<file path="config.mk">
export PLATFORM = asap7
export DESIGN_NAME = systolic_pe
export DESIGN_NICKNAME = d
export VERILOG_FILES = /design/src/rtl/systolic_pe.sv
export SDC_FILE = /design/constraint.sdc
export NUM_CORES = 1
export LEC_CHECK = 0
export BUFFER_PORTS_ARGS = -buffer_cell BUFx2_ASAP7_75t_R
export CELL_PAD_IN_SITES_DETAIL_PLACEMENT = 2
export CELL_PAD_IN_SITES_GLOBAL_PLACEMENT = 2
export CORE_ASPECT_RATIO = 0.7
export CORE_MARGIN = 2.5
export CORE_UTILIZATION = 39
export CORNER = TC
export DETAILED_ROUTE_END_ITERATION = 12
export PLACE_DENSITY_LB_ADDON = 0.1
export SYNTH_ARGS = -nofsm -noshare
export SYNTH_HDL_FRONTEND = slang
export SYNTH_SLANG_ARGS = --single-unit
</file>
<file path="constraint.sdc">
# times in ps, capacitances in fF
create_clock -name clk -period 1109 [get_ports clk]
set_clock_uncertainty 20 [all_clocks]
set_input_delay 55.45 -clock clk [delete_from_list [all_inputs] [get_ports clk]]
set_output_delay 55.45 -clock clk [all_outputs]
set_load 5 [all_outputs]
</file>
<file path="src/rtl/systolic_pe.sv">
// Weight-stationary MAC PE: c_out = sat(b_in + weight * a_in), a_in forwarded.
// Define PE_OVF_STICKY_EN to hold overflow until reset or the next weight load.
module systolic_pe #(
    parameter int W = 8
) (
    input  logic         clk,
    input  logic         rst,
    input  logic         stationaryCtrl,
    input  logic [W-1:0] a_in,
    input  logic [W-1:0] b_in,
    output logic [W-1:0] a_out,
    output logic [W-1:0] c_out,
    output logic         overflow,
    output logic [W-1:0] debug_a_data
);

    localparam int SW = 2 * W + 1;

    localparam logic [SW-1:0] MAX_V = {{(W + 2){1'b0}}, {(W - 1){1'b1}}};
    localparam logic [SW-1:0] MIN_V = {{(W + 2){1'b1}}, {(W - 1){1'b0}}};

    logic [W-1:0]    weight;
    logic [2*W-1:0]  wt_ext;
    logic [2*W-1:0]  a_ext;
    logic [2*W-1:0]  prod;
    logic [SW-1:0]   sum;
    logic [W-1:0]    c_next;
    logic            ovf_next;

    // Low 2W bits of the product of sign-extended operands equal the signed product.
    assign wt_ext = {{W{weight[W-1]}}, weight};
    assign a_ext  = {{W{a_in[W-1]}}, a_in};
    assign prod   = wt_ext * a_ext;
    assign sum    = {{(W + 1){b_in[W-1]}}, b_in} + {prod[2*W-1], prod};

    always_comb begin
        c_next   = sum[W-1:0];
        ovf_next = 1'b0;
        if (stationaryCtrl) begin
            c_next   = b_in;
            ovf_next = 1'b0;
        end else if ($signed(sum) > $signed(MAX_V)) begin
            c_next   = MAX_V[W-1:0];
            ovf_next = 1'b1;
        end else if ($signed(sum) < $signed(MIN_V)) begin
            c_next   = MIN_V[W-1:0];
            ovf_next = 1'b1;
        end
`ifdef PE_OVF_STICKY_EN
        if (!stationaryCtrl && overflow) begin
            ovf_next = 1'b1;
        end
`endif
    end

    always_ff @(posedge clk) begin
        if (rst) begin
            weight   <= '0;
            a_out    <= '0;
            c_out    <= '0;
            overflow <= 1'b0;
        end else begin
            a_out    <= a_in;
            c_out    <= c_next;
            overflow <= ovf_next;
            if (stationaryCtrl) begin
                weight <= a_in;
            end
        end
    end

    assign debug_a_data = weight;

endmodule

</file>
# Yosys cells after proc, flatten, opt, wreduce, memory -nomap -nowiden
# Index checks and enable logic that the tools add are counted.
# op_classes
add_sub_neg	1
multipliers	1
order_cmp	2
muxes	5
reduce_logical	1
# op_table
op	count
2-to-1 mux 8 bit	3
adder 8 x 16 -> 17 bit	1
greater-than comparator 17 x 8 -> 1 bit (second input constant)	1
less-than comparator 17 x 8 -> 1 bit (second input constant)	1
multiplier 8 x 8 -> 16 bit	1
2-to-1 mux 1 bit	2
OR reduction 2 bit	1
# word_totals
ff_bits	25

# Longest topological paths before layout
# Gate-level depths: netlist of the first run.
# depth
depth_word	6
mapped_depth	24
mapped_depth_nobuf	23

# Worst setup path before layout of the first run
# OpenSTA, ideal clock, no wires.
# synth_timing
path_kind	reg-to-reg
from	register weight[4] (netlist: debug_a_data[4])
to	register c_out[2]
setup_ps	6.5
arrival_time_ps	804.4
required_ps	1082.5
setup_slack_ps	278.1
path_stages_with_launch	19
n_path_buf	0
synth_period_minus_slack_ps	830.9
cell_sequence	DFFHQNx1 -> INVx1 -> NAND2x1 -> FAx1 -> FAx1 -> XNOR2x2 -> FAx1 -> XOR2x2 -> FAx1 -> INVx1 -> FAx1 -> MAJx2 -> AOI211x1 -> OR4x2 -> AND4x2 -> OR5x1 -> AO211x2 -> OA211x2 -> AO221x2
# synth_between
elab_chain_len	6
word_cells_on_any_way	7
classes_between	1 x add/sub; 1 x mul; 2 x order compare; 3 x mux
# synth_rtl
element	line	rtl
start, declared	22	logic [W-1:0] weight;
start signal, assigned	67	weight <= a_in;
multiplier 8 x 8 -> 16 bit *	33	assign prod = wt_ext * a_ext;
adder 8 x 16 -> 17 bit *	34	assign sum = {{(W + 1){b_in[W-1]}}, b_in} + {prod[2*W-1], prod};
less-than comparator 17 x 8 -> 1 bit	45	end else if ($signed(sum) < $signed(MIN_V)) begin
2-to-1 mux 8 bit	45	
2-to-1 mux 8 bit *	42	end else if ($signed(sum) > $signed(MAX_V)) begin
2-to-1 mux 8 bit *	39	if (stationaryCtrl) begin
end signal, assigned	64	c_out <= c_next;
end, declared	12	output logic [W-1:0] c_out,
# Mark *: on every way between the ends. The rest lies on a longest branch, timed or not.
# A chain may end at the register's enable or synchronous reset.

# Worst setup path in the final report of the first run
# layout_timing
from	register weight[3] (netlist: debug_a_data[3])
to	register c_out[0]
# The elaborated chain is that of the path after synthesis.

==> impl_metrics.py, run 1 <==
metrics = {
    "run_status": {
        "status": "complete, no violations",
    },
    "flow_run": {
        "cap_violations": 0,
    },
    "global_routing": {
        "grt_overflow": 0,
        "grt_use_total_pct": 5.66,
        "grt_pass1_wl_um": 2130,
        "grt_pass1_vias": 3986,
        "grt_max_degree": 25,
    },
    "power": {
        "pwr_density_cell_nw_per_um2": 5860,
        "switching_share_pct": 48.5,
        "clock_power_share_pct": 4.4,
        "power_frac_comb_pct": 85.0,
        "leakage_uw": 0.0439,
        "p_int_uw": 182,
        "p_sw_uw": 171,
        "finalPower_uw": 353,
        "irDropWorstVdd_uv": 1520,
        "p_seq_share_pct": 10.6,
    },
    "clocking": {
        "tritoncts": "built",
        "h-tree-depth": 1,
        "cts.clk_slew.worst_paths_ps": 32,
        "clk_latency_ps": 59,
        "cts_resized": 0,
        "hold_buffers": 0,
        "cts_sinks": 25,
        "cts_root_buf": "BUFx4",
        "cts_buffer_depth": 2,
        "postCtsSetupBuffers": 0,
        "cts_made_buffers": 3,
    },
    "timing": {
        "fmax_mhz": 1110,
        "fin_crit_sh_pct": 81.3,
        "finalSetupViolCount": 0,
        "hold_violations": 0,
        "maxSlewHeadroom_pct": 48.1,
        "slew_violations": 0,
        "worst_slew_pin_slew_ps": 166,
        "rsz0062_at_grt": "no",
        "holdWs_ps": 6.60,
        "fin_crit_ps": 902,
        "final.setup.tns_ps": 0,
    },
    "routing": {
        "route.m3.wl_um": 593,
        "first_pass_iters": 4,
        "wirelength_um": 1340,
        "drt-m2-wl_um": 580,
        "ant_nets": 0,
        "first_iter_violations": 88,
        "wl_m4_um": 137,
        "wl_per_cell_um": 2.26,
        "via_per_inst": 6.75,
        "drc_errors": 0,
        "vias": 3984,
        "top_layer": "M5",
    },
    "synth": {
        "synth_top_area_share_pct": 20.8,
        "synth_seq_cells": 25,
        "syn_nets": 564,
        "synth_xor_area_share_pct": 12.0,
        "synthSimpleGateAreaFrac_pct": 25.0,
        "synth_comb_area_leader": "simple AND/OR/NAND/NOR gates",
        "yosysWarnings": 1,
        "synth_cell_type_count": 36,
        "synth_area_um2": 55.9,
        "async_flop_share_pct": 0,
        "ys_seq_area_share_pct": 13.0,
        "synthTopCellsByArea": "FAx1, DFFHQNx1, INVx1",
        "yosys.area.top_type": "FAx1",
        "synth-compound-area-share_pct": 16.0,
        "synth.avg_cell_area_um2": 0.115,
        "synth_ff_type": "DFFHQNx1",
        "yosys-top-cells-count": "INVx1, FAx1, AND2x2, NAND2x1, XNOR2x2",
        "yosys.area_share.adder_pct": 22.7,
        "yosysMostFrequentCell": "INVx1",
        "synth_cells": 488,
    },
    "worst_setup_path": {
        "required_ps": 1145,
        "crit_path_max_incr_delay_ps": 72,
        "path_buf_inv": 5,
        "rrSetupSlack_ps": 207,
        "path_max_fanout": 9,
        "path_class": "reg -> reg",
        "cpMostUsedCell": "INVx1",
        "cp-end-kind": "register",
        "crit_family": "adder cells",
        "path_cells": "INVx1 -> NAND2x1 -> FAx1 -> INVx1 -> FAx1 -> INVx1 -> OR3x1 -> AND4x1 -> NOR2x1 -> XNOR2x2 -> OR3x1 -> INVx1 -> FAx1 -> INVx1 -> FAx1 -> MAJx2 -> AOI211x1 -> OR4x2 -> AND4x2 -> OR5x1 -> AO211x2 -> OA211x2 -> AO221x2",
        "arrival_ps": 938,
        "cp-start-kind": "register",
        "crit_path_top_delay_cell": "FAx1",
    },
    "final_layout": {
        "diodes": 0,
        "area_growth_pct": 7.87,
        "layout-drive-gt1-share_pct": 39.2,
        "nNetsFinal": 595,
    },
    "place": {
        "portBuffers": 43,
        "place_congestion": 0.549,
        "detailed_place_hpwl_um": 1150,
    },
    "floorplanning": {
        "die-area_um2": 290,
        "num_rows": 36,
        "pin_count": 44,
        "die_x_um": 19.3,
        "core_um2": 139,
        "fp.dieH_um": 15.0,
        "start_util_pct": 40.4,
    },
    "min_path": {
        "hp-class": "in -> reg",
    },
}
area by class of cell:
| class | count | area, um^2 |
|---|---|---|
| sequential | 25 | 7.29 |
| multi-input combinational | 331 | 42.3 |
| fill | 915 | 78.2 |
| inverter | 115 | 5.06 |
| clock inverter | 1 | 0.117 |
| tap | 72 | 2.10 |
| timing repair buffer | 43 | 3.13 |
| clock buffer | 3 | 0.306 |
cell usage in the layout (no fill, tap or decap), types with 4 or more instances in the layout:
master	Yosys	routed
AND2x2	52	52
AND3x1	13	13
AO211x2	4	4
AO21x1	13	13
AO221x2	7	7
AOI211x1	6	6
BUFx2	16	43
DFFHQNx1	25	25
FAx1	57	57
INVx1	113	113
MAJx2	8	8
NAND2x1	41	41
NOR2x1	15	15
OA211x2	20	20
OA21x2	5	5
OR2x2	11	11
OR3x1	12	12
XNOR2x2	27	27
XOR2x2	15	15
through the flow:
stage	area [um^2]	instances	utilization [%]	setup slack, ps
after floorplan	55.9	488	-	278
after global placement	59.9	586	43.2	226
after detailed placement	59.9	586	43.2	220
after CTS	60.3	590	43.5	212
after global routing	60.3	590	43.5	172
final	60.3	590	43.5	207
power groups by stage:
stage | logic, uW | registers (uW) | clock network (uW)
4_1_cts | 304 | 37.4 | 15.8
5_1_grt | 317 | 37.7 | 16.5
6_report | 300 | 37.4 | 15.5
3_5_place_dp | 303 | 38.6 | 0
3_3_place_gp | 300 | 38.6 | 0
2_1_floorplan | 269 | 38.0 | 0
sequential cells by signal, summed over array words and instances (netlist names):
signal / count
a_out: 8
c_out: 8
debug_a_data: 8
overflow: 1
worst reg2reg max path, stage delays in order, from the launching register on:
cell and delay [ps]:
DFFHQNx1 61, INVx1 46, NAND2x1 28, FAx1 60
INVx1 19, FAx1 72, INVx1 19, OR3x1 24
AND4x1 48, NOR2x1 22, XNOR2x2 35, OR3x1 18
INVx1 12, FAx1 52, INVx1 30, FAx1 39
MAJx2 40, AOI211x1 36, OR4x2 53, AND4x2 20
OR5x1 43, AO211x2 26, OA211x2 39, AO221x2 39
cell families after synthesis:
group | Yosys count
AOI/OAI and AO/OA | 69
xor gates and xnor gates | 42
adders and majority gates | 65
buffers and inverters | 132
DFF | 25
and+or+nand+nor | 155
per-layer routing:
metal / GRT usage (%) / vias up
M1: - / 1452
M2: 13.8 / 2346
M3: 10.3 / 163
M4: 2.80 / 23
M5: 0.650 / 0
M6: 0 / 0
M7: 0 / -
final timing paths:
check | startpoint | endpoint | cells after the start
max | debug_a_data[3] | c_out[0] | 23
min | b_in[6] | c_out[6] | 2
max reg2reg | debug_a_data[3] | c_out[0] | 23
min reg2reg | debug_a_data[2] | debug_a_data[2] | 2
Power figures use the tool's default switching activity.
==> inputs of run 2 (changes only) <==
--- a/config.mk
+++ b/config.mk
@@ -5,12 +5,13 @@
 export SDC_FILE = /design/constraint.sdc
 export NUM_CORES = 1
 export LEC_CHECK = 0
+export ABC_AREA = 1
 export BUFFER_PORTS_ARGS = -buffer_cell BUFx2_ASAP7_75t_R
 export CELL_PAD_IN_SITES_DETAIL_PLACEMENT = 2
 export CELL_PAD_IN_SITES_GLOBAL_PLACEMENT = 2
 export CORE_ASPECT_RATIO = 0.7
 export CORE_MARGIN = 2.5
-export CORE_UTILIZATION = 39
+export CORE_UTILIZATION = 34
 export CORNER = TC
 export DETAILED_ROUTE_END_ITERATION = 12
 export PLACE_DENSITY_LB_ADDON = 0.1
==> constraint.sdc (replaced) <==
# times in ps, capacitances in fF
create_clock -name clk -period 825 [get_ports clk]
set_clock_uncertainty 20 [all_clocks]
set_input_delay 41.25 -clock clk [delete_from_list [all_inputs] [get_ports clk]]
set_output_delay 41.25 -clock clk [all_outputs]
set_load 5 [all_outputs]
==> impl_metrics.py, run 2 <==
metrics = {
    "power": {
        "clock_power_share_pct": 4.2,
        "irDropWorstVdd_uv": 3230,
        "switching_share_pct": 51.5,
        "finalPower_uw": 495,
        "p_sw_uw": 255,
        "p_int_uw": 240,
        "p_seq_share_pct": 10.0,
        "power_frac_comb_pct": 85.8,
        "pwr_density_cell_nw_per_um2": 7930,
        "leakage_uw": 0.0459,
    },
    "worst_setup_path": {
        "path_class": "reg -> reg",
        "cp-end-kind": "register",
        "arrival_ps": 812,
        "path_max_fanout": 7,
        "required_ps": 849,
        "cp-start-kind": "register",
    },
    "clocking": {
        "cts_made_buffers": 3,
        "cts_root_buf": "BUFx4",
        "cts_buffer_depth": 2,
        "cts_sinks": 25,
        "clk_latency_ps": 59,
        "h-tree-depth": 1,
        "cts.clk_slew.worst_paths_ps": 34,
        "tritoncts": "built",
    },
    "routing": {
        "wl_per_cell_um": 2.03,
        "drc_errors": 0,
        "ant_nets": 0,
        "via_per_inst": 5.99,
        "wirelength_um": 1310,
        "first_iter_violations": 64,
        "vias": 3854,
        "first_pass_iters": 4,
    },
    "timing": {
        "finalSetupViolCount": 0,
        "worst_slew_pin_slew_ps": 116,
        "maxSlewHeadroom_pct": 63.7,
        "fin_crit_sh_pct": 95.5,
        "slew_violations": 0,
        "hold_violations": 0,
        "fin_crit_ps": 788,
        "fmax_mhz": 1270,
        "holdWs_ps": 0.765,
    },
    "global_routing": {
        "grt_overflow": 0,
        "m2_usage_pct": 12.1,
        "grt_pass1_wl_um": 2070,
        "grt_pass1_vias": 3890,
        "grt_max_degree": 26,
        "busiest_layer": "M2",
        "grt_use_total_pct": 5.02,
        "grtUsagem3_pct": 9.27,
        "m4_usage_pct": 2.00,
    },
    "synth": {
        "synth_cell_type_count": 33,
        "yosys.area.top_type": "FAx1",
        "synth_xor_area_share_pct": 10.6,
        "synthTopCellsByArea": "FAx1, DFFHQNx1, INVx1",
        "synth-compound-area-share_pct": 16.2,
        "synthSimpleGateAreaFrac_pct": 23.8,
        "synth_top_area_share_pct": 20.7,
        "synth_seq_cells": 25,
        "syn_nets": 585,
        "synth_cells": 509,
        "synth_comb_area_leader": "simple AND/OR/NAND/NOR gates",
        "yosysWarnings": 1,
        "synth_ff_type": "DFFHQNx1",
        "synth_area_um2": 56.1,
        "synth.avg_cell_area_um2": 0.110,
        "yosysMostFrequentCell": "INVx1",
        "ys_seq_area_share_pct": 13.0,
        "yosys-top-cells-count": "INVx1, FAx1, NOR2x1, NAND2x1, XOR2x2",
        "yosys.area_share.adder_pct": 21.0,
        "async_flop_share_pct": 0,
    },
    "floorplanning": {
        "core_um2": 161,
        "start_util_pct": 34.9,
        "die-area_um2": 320,
        "num_rows": 39,
        "pin_count": 44,
        "fp.dieH_um": 15.7,
        "die_x_um": 20.4,
    },
    "final_layout": {
        "mostFrequentLayoutCell": "INVx1",
        "diodes": 0,
        "layout-drive-gt1-share_pct": 30.4,
        "area_growth_pct": 11.4,
        "stdcell_count": 643,
        "final_cell_mix": "INVx1, FAx1, NOR2x1, BUFx2, NAND2x1",
        "nNetsFinal": 642,
    },
    "flow_run": {
        "cap_violations": 0,
    },
    "run_status": {
        "status": "complete, no violations",
    },
    "place": {
        "place_congestion": 0.545,
        "place_inst": 626,
        "portBuffers": 43,
        "detailed_place_hpwl_um": 1180,
    },
    "min_path": {
        "hp-class": "in -> reg",
    },
}
run 2: cell types whose count changed in the layout (fill, tap and decap cells not counted), sizes merged, moves of 17 or more:
cell   change
NOR2      +34
INV       +28
BUF       +27
AOI21     +25
AND2      -24
XNOR2     -24
OA211     -20
XOR2      +19
AO21      +17
run 2: critical path, stage by stage (launching register included):
cell,delay (ps)
DFFHQNx1,67
BUFx3,34
NOR2x1,24
INVx1,23
FAx1,43
INVx1,18
FAx1,41
INVx1,22
FAx1,67
FAx1,88
XNOR2x2,50
OR3x1,35
AND2x2,29
AND2x2,21
INVx1,10
AOI21x1,13
OA21x2,31
OAI21x1,14
NOR2x1,14
NAND2x1,14
NOR2x1,15
NAND2x1,18
AOI21x1,35
AOI21x1,21
run 2: metal layers:
metal,routed length [um],vias up
M1,-,1471
M2,589,2240
M3,584,115
M4,93,28
M5,41,0
M6,0,0
M7,0,-
run 2: power groups by stage:
stage / combinational, uW / sequential, uW / clock [uW]
final: 425 / 49.4 / 20.9
after global routing: 450 / 49.9 / 22.5
after CTS: 422 / 49.9 / 21.7
after detailed placement: 420 / 51.5 / 0
after global placement: 414 / 51.3 / 0
after floorplan: 375 / 50.4 / 0
run 2: final timing paths:
check | depth (start not counted) | endpoint | slack [ps] | startpoint
hold / removal | 3 | a_out[5] | 0.8 | a_in[5]
setup / recovery | 23 | c_out[2] | 37 | debug_a_data[7]
setup reg to reg | 23 | c_out[2] | 37 | debug_a_data[7]
hold reg to reg | 2 | debug_a_data[6] | 50 | debug_a_data[6]
run 2: cell type report:
cell class | instances | area [um^2]
tap | 78 | 2.27
fill | 1084 | 98.4
multi-input combinational | 323 | 40.1
sequential | 25 | 7.33
timing repair buffer | 70 | 5.60
clock buffer | 3 | 0.306
clock inverter | 1 | 0.117
inverter | 143 | 6.74
run 2: stage by stage:
stage	TNS [ps]	utilization [%]	area, um^2	setup slack, ps
final	0	38.8	62.5	37.1
after global routing	-0.0241	38.8	62.5	-0.0241
after CTS	0	38.3	61.7	11.2
after detailed placement	-321	37.8	60.8	-41.1
after global placement	-72.0	37.8	60.8	-10.5
after floorplan	0	-	56.1	1.16
run 2: repair_timing:
| action | CTS | global route |
|---|---|---|
| pin swaps | 2 | 9 |
| setup buffers | 4 | 8 |
| gates cloned | 0 | 0 |
| endpoints found under the setup margin | 9 | 8 |
| hold buffers | 1 | 0 |
| endpoints found under the hold margin | 1 | 0 |
| resized for setup | 0 | 6 |
run 2: logic make-up after synthesis:
kind of cell,Yosys count
simple gates,142
fa+ha+maj,58
buf+inv,161
xor+xnor,37
compound gates,86
flops,25
==> inputs of run 3 (changes only) <==
==> constraint.sdc (replaced) <==
# times in ps, capacitances in fF
create_clock -name clk -period 825 [get_ports clk]
set_clock_uncertainty 20 [all_clocks]
set_input_delay 123.75 -clock clk [delete_from_list [all_inputs] [get_ports clk]]
set_output_delay 123.75 -clock clk [all_outputs]
set_load 5 [all_outputs]
==> impl_metrics.py, run 3 (same netlist as run 2, synthesis figures left out) <==
metrics = {
    "power": {
        "irDropWorstVdd_uv": 3380,
        "pwr_density_cell_nw_per_um2": 7960,
        "leakage_uw": 0.0546,
        "finalPower_uw": 541,
    },
    "global_routing": {
        "grt_pass1_wl_um": 2150,
        "grt_use_total_pct": 5.18,
        "grt_pass1_vias": 4112,
        "grt_overflow": 0,
        "grt_max_degree": 26,
    },
    "timing": {
        "hold_violations": 0,
        "slew_violations": 0,
        "maxSlewHeadroom_pct": 64.7,
        "fin_crit_ps": 786,
        "fmax_mhz": 1270,
        "fin_crit_sh_pct": 95.2,
        "worst_slew_pin_slew_ps": 113,
        "finalSetupViolCount": 0,
    },
    "clocking": {
        "cts_root_buf": "BUFx4",
        "tritoncts": "built",
        "h-tree-depth": 1,
        "cts_sinks": 25,
        "cts.clk_slew.worst_paths_ps": 33,
        "cts_buffer_depth": 2,
        "hold_buffers": 0,
        "clk_latency_ps": 58,
        "cts_made_buffers": 3,
    },
    "routing": {
        "wl_per_cell_um": 1.94,
        "drc_errors": 0,
        "via_per_inst": 5.70,
        "top_layer": "M5",
        "drt-m2-wl_um": 614,
        "route.m3.wl_um": 624,
        "vias": 3963,
        "first_pass_iters": 3,
        "wirelength_um": 1350,
        "wl_m4_um": 77,
        "ant_nets": 0,
        "first_iter_violations": 91,
    },
    "floorplanning": {
        "die_x_um": 20.4,
        "core_um2": 161,
        "fp.dieH_um": 15.7,
        "die-area_um2": 320,
        "start_util_pct": 34.9,
        "pin_count": 44,
        "num_rows": 39,
    },
    "final_layout": {
        "layout-drive-gt1-share_pct": 38.6,
        "mostFrequentLayoutCell": "INVx1",
        "register_area_um2": 7.36,
        "fill_cells": 1106,
        "fin_util_pct": 42.2,
        "final_cell_mix": "INVx1, BUFx3, FAx1, NAND2x1, NOR2x1",
        "nNetsFinal": 694,
        "area_growth_pct": 21.0,
        "multi_input_area_um2": 40.4,
        "diodes": 0,
    },
    "run_status": {
        "status": "complete, no violations",
    },
    "place": {
        "place_congestion": 0.547,
        "detailed_place_hpwl_um": 1240,
        "portBuffers": 43,
    },
    "min_path": {
        "hp-class": "reg -> reg",
    },
    "worst_setup_path": {
        "cp-start-kind": "input port",
        "arrival_ps": 810,
        "path_max_fanout": 7,
        "required_ps": 849,
        "path_class": "in -> reg",
        "cp-end-kind": "register",
    },
    "flow_run": {
        "cap_violations": 0,
    },
}
-- run 3: final timing paths --
check,startpoint,endpoint,slack [ps],depth (start not counted)
worst max register to register,debug_a_data[3],c_out[3],47,24
worst max-delay path,a_in[3],c_out[3],39,23
worst min-delay path,debug_a_data[6],debug_a_data[6],53,2
worst min register to register,debug_a_data[6],debug_a_data[6],53,2
-- run 3: through the flow --
stage | hold WS (ps) | TNS, ps | std cells | instance area [um^2] | setup slack, ps
4_1_cts | 45.9 | 0 | 685 | 66.4 | 12.0
3_5_place_dp | 46.7 | -441 | 681 | 65.9 | -53.0
6_report | 52.5 | 0 | 695 | 67.9 | 39.4
3_3_place_gp | 45.1 | -332 | 681 | 65.9 | -39.8
2_1_floorplan | 37.8 | -345 | 509 | 56.6 | -46.3
5_1_grt | 56.9 | -7.55 | 695 | 67.9 | -3.86
-- run 3: area by class of cell --
class,instances,share of cell area [%]
multi-input cells,323,59.6
clock inverters,1,0.172
repair buffers,122,15.4
well taps,78,3.35
inverters,143,10.2
clock buffers,3,0.451
flip-flops and latches,25,10.8
-- run 3: report_power, final --
part | total (uW) | internal, uW | leakage (uW) | switching [uW]
clock | 21.1 | 7.57 | 0.000512 | 13.6
combinational | 469 | 222 | 0.0481 | 248
sequential | 50.1 | 47.0 | 0.00596 | 3.07
-- run 3: metal layers --
metal  up-vias  global-route usage [%]
M6           0                       0
M4          23                    1.71
M3         107                    10.0
M7           -                       0
M1        1577                       -
M2        2256                    12.7
M5           0                   0.603
-- run 3: repair_timing --
action                     4_1_cts  5_1_grt
hold endpoints to repair         0        0
setup endpoints to repair        0        9
setup buffers                    0       10
gates resized for setup          0       22
-- run 3: critical path: stages --
cell and delay (ps):
BUFx3 20, BUFx3 29, XOR2x2 32, AND2x2 22, OR3x1 52, FAx1 51
INVx1 22, FAx1 64, FAx1 78, XNOR2x2 51, OR3x1 34, AND2x2 25
AND2x2 22, INVx2 8, AOI21x1 9, OA21x2 31, OAI21x1 15, NOR2x1 15
NAND2x1 14, NOR2x1 15, NAND2x1 16, AOI21x1 35, AOI21x1 21
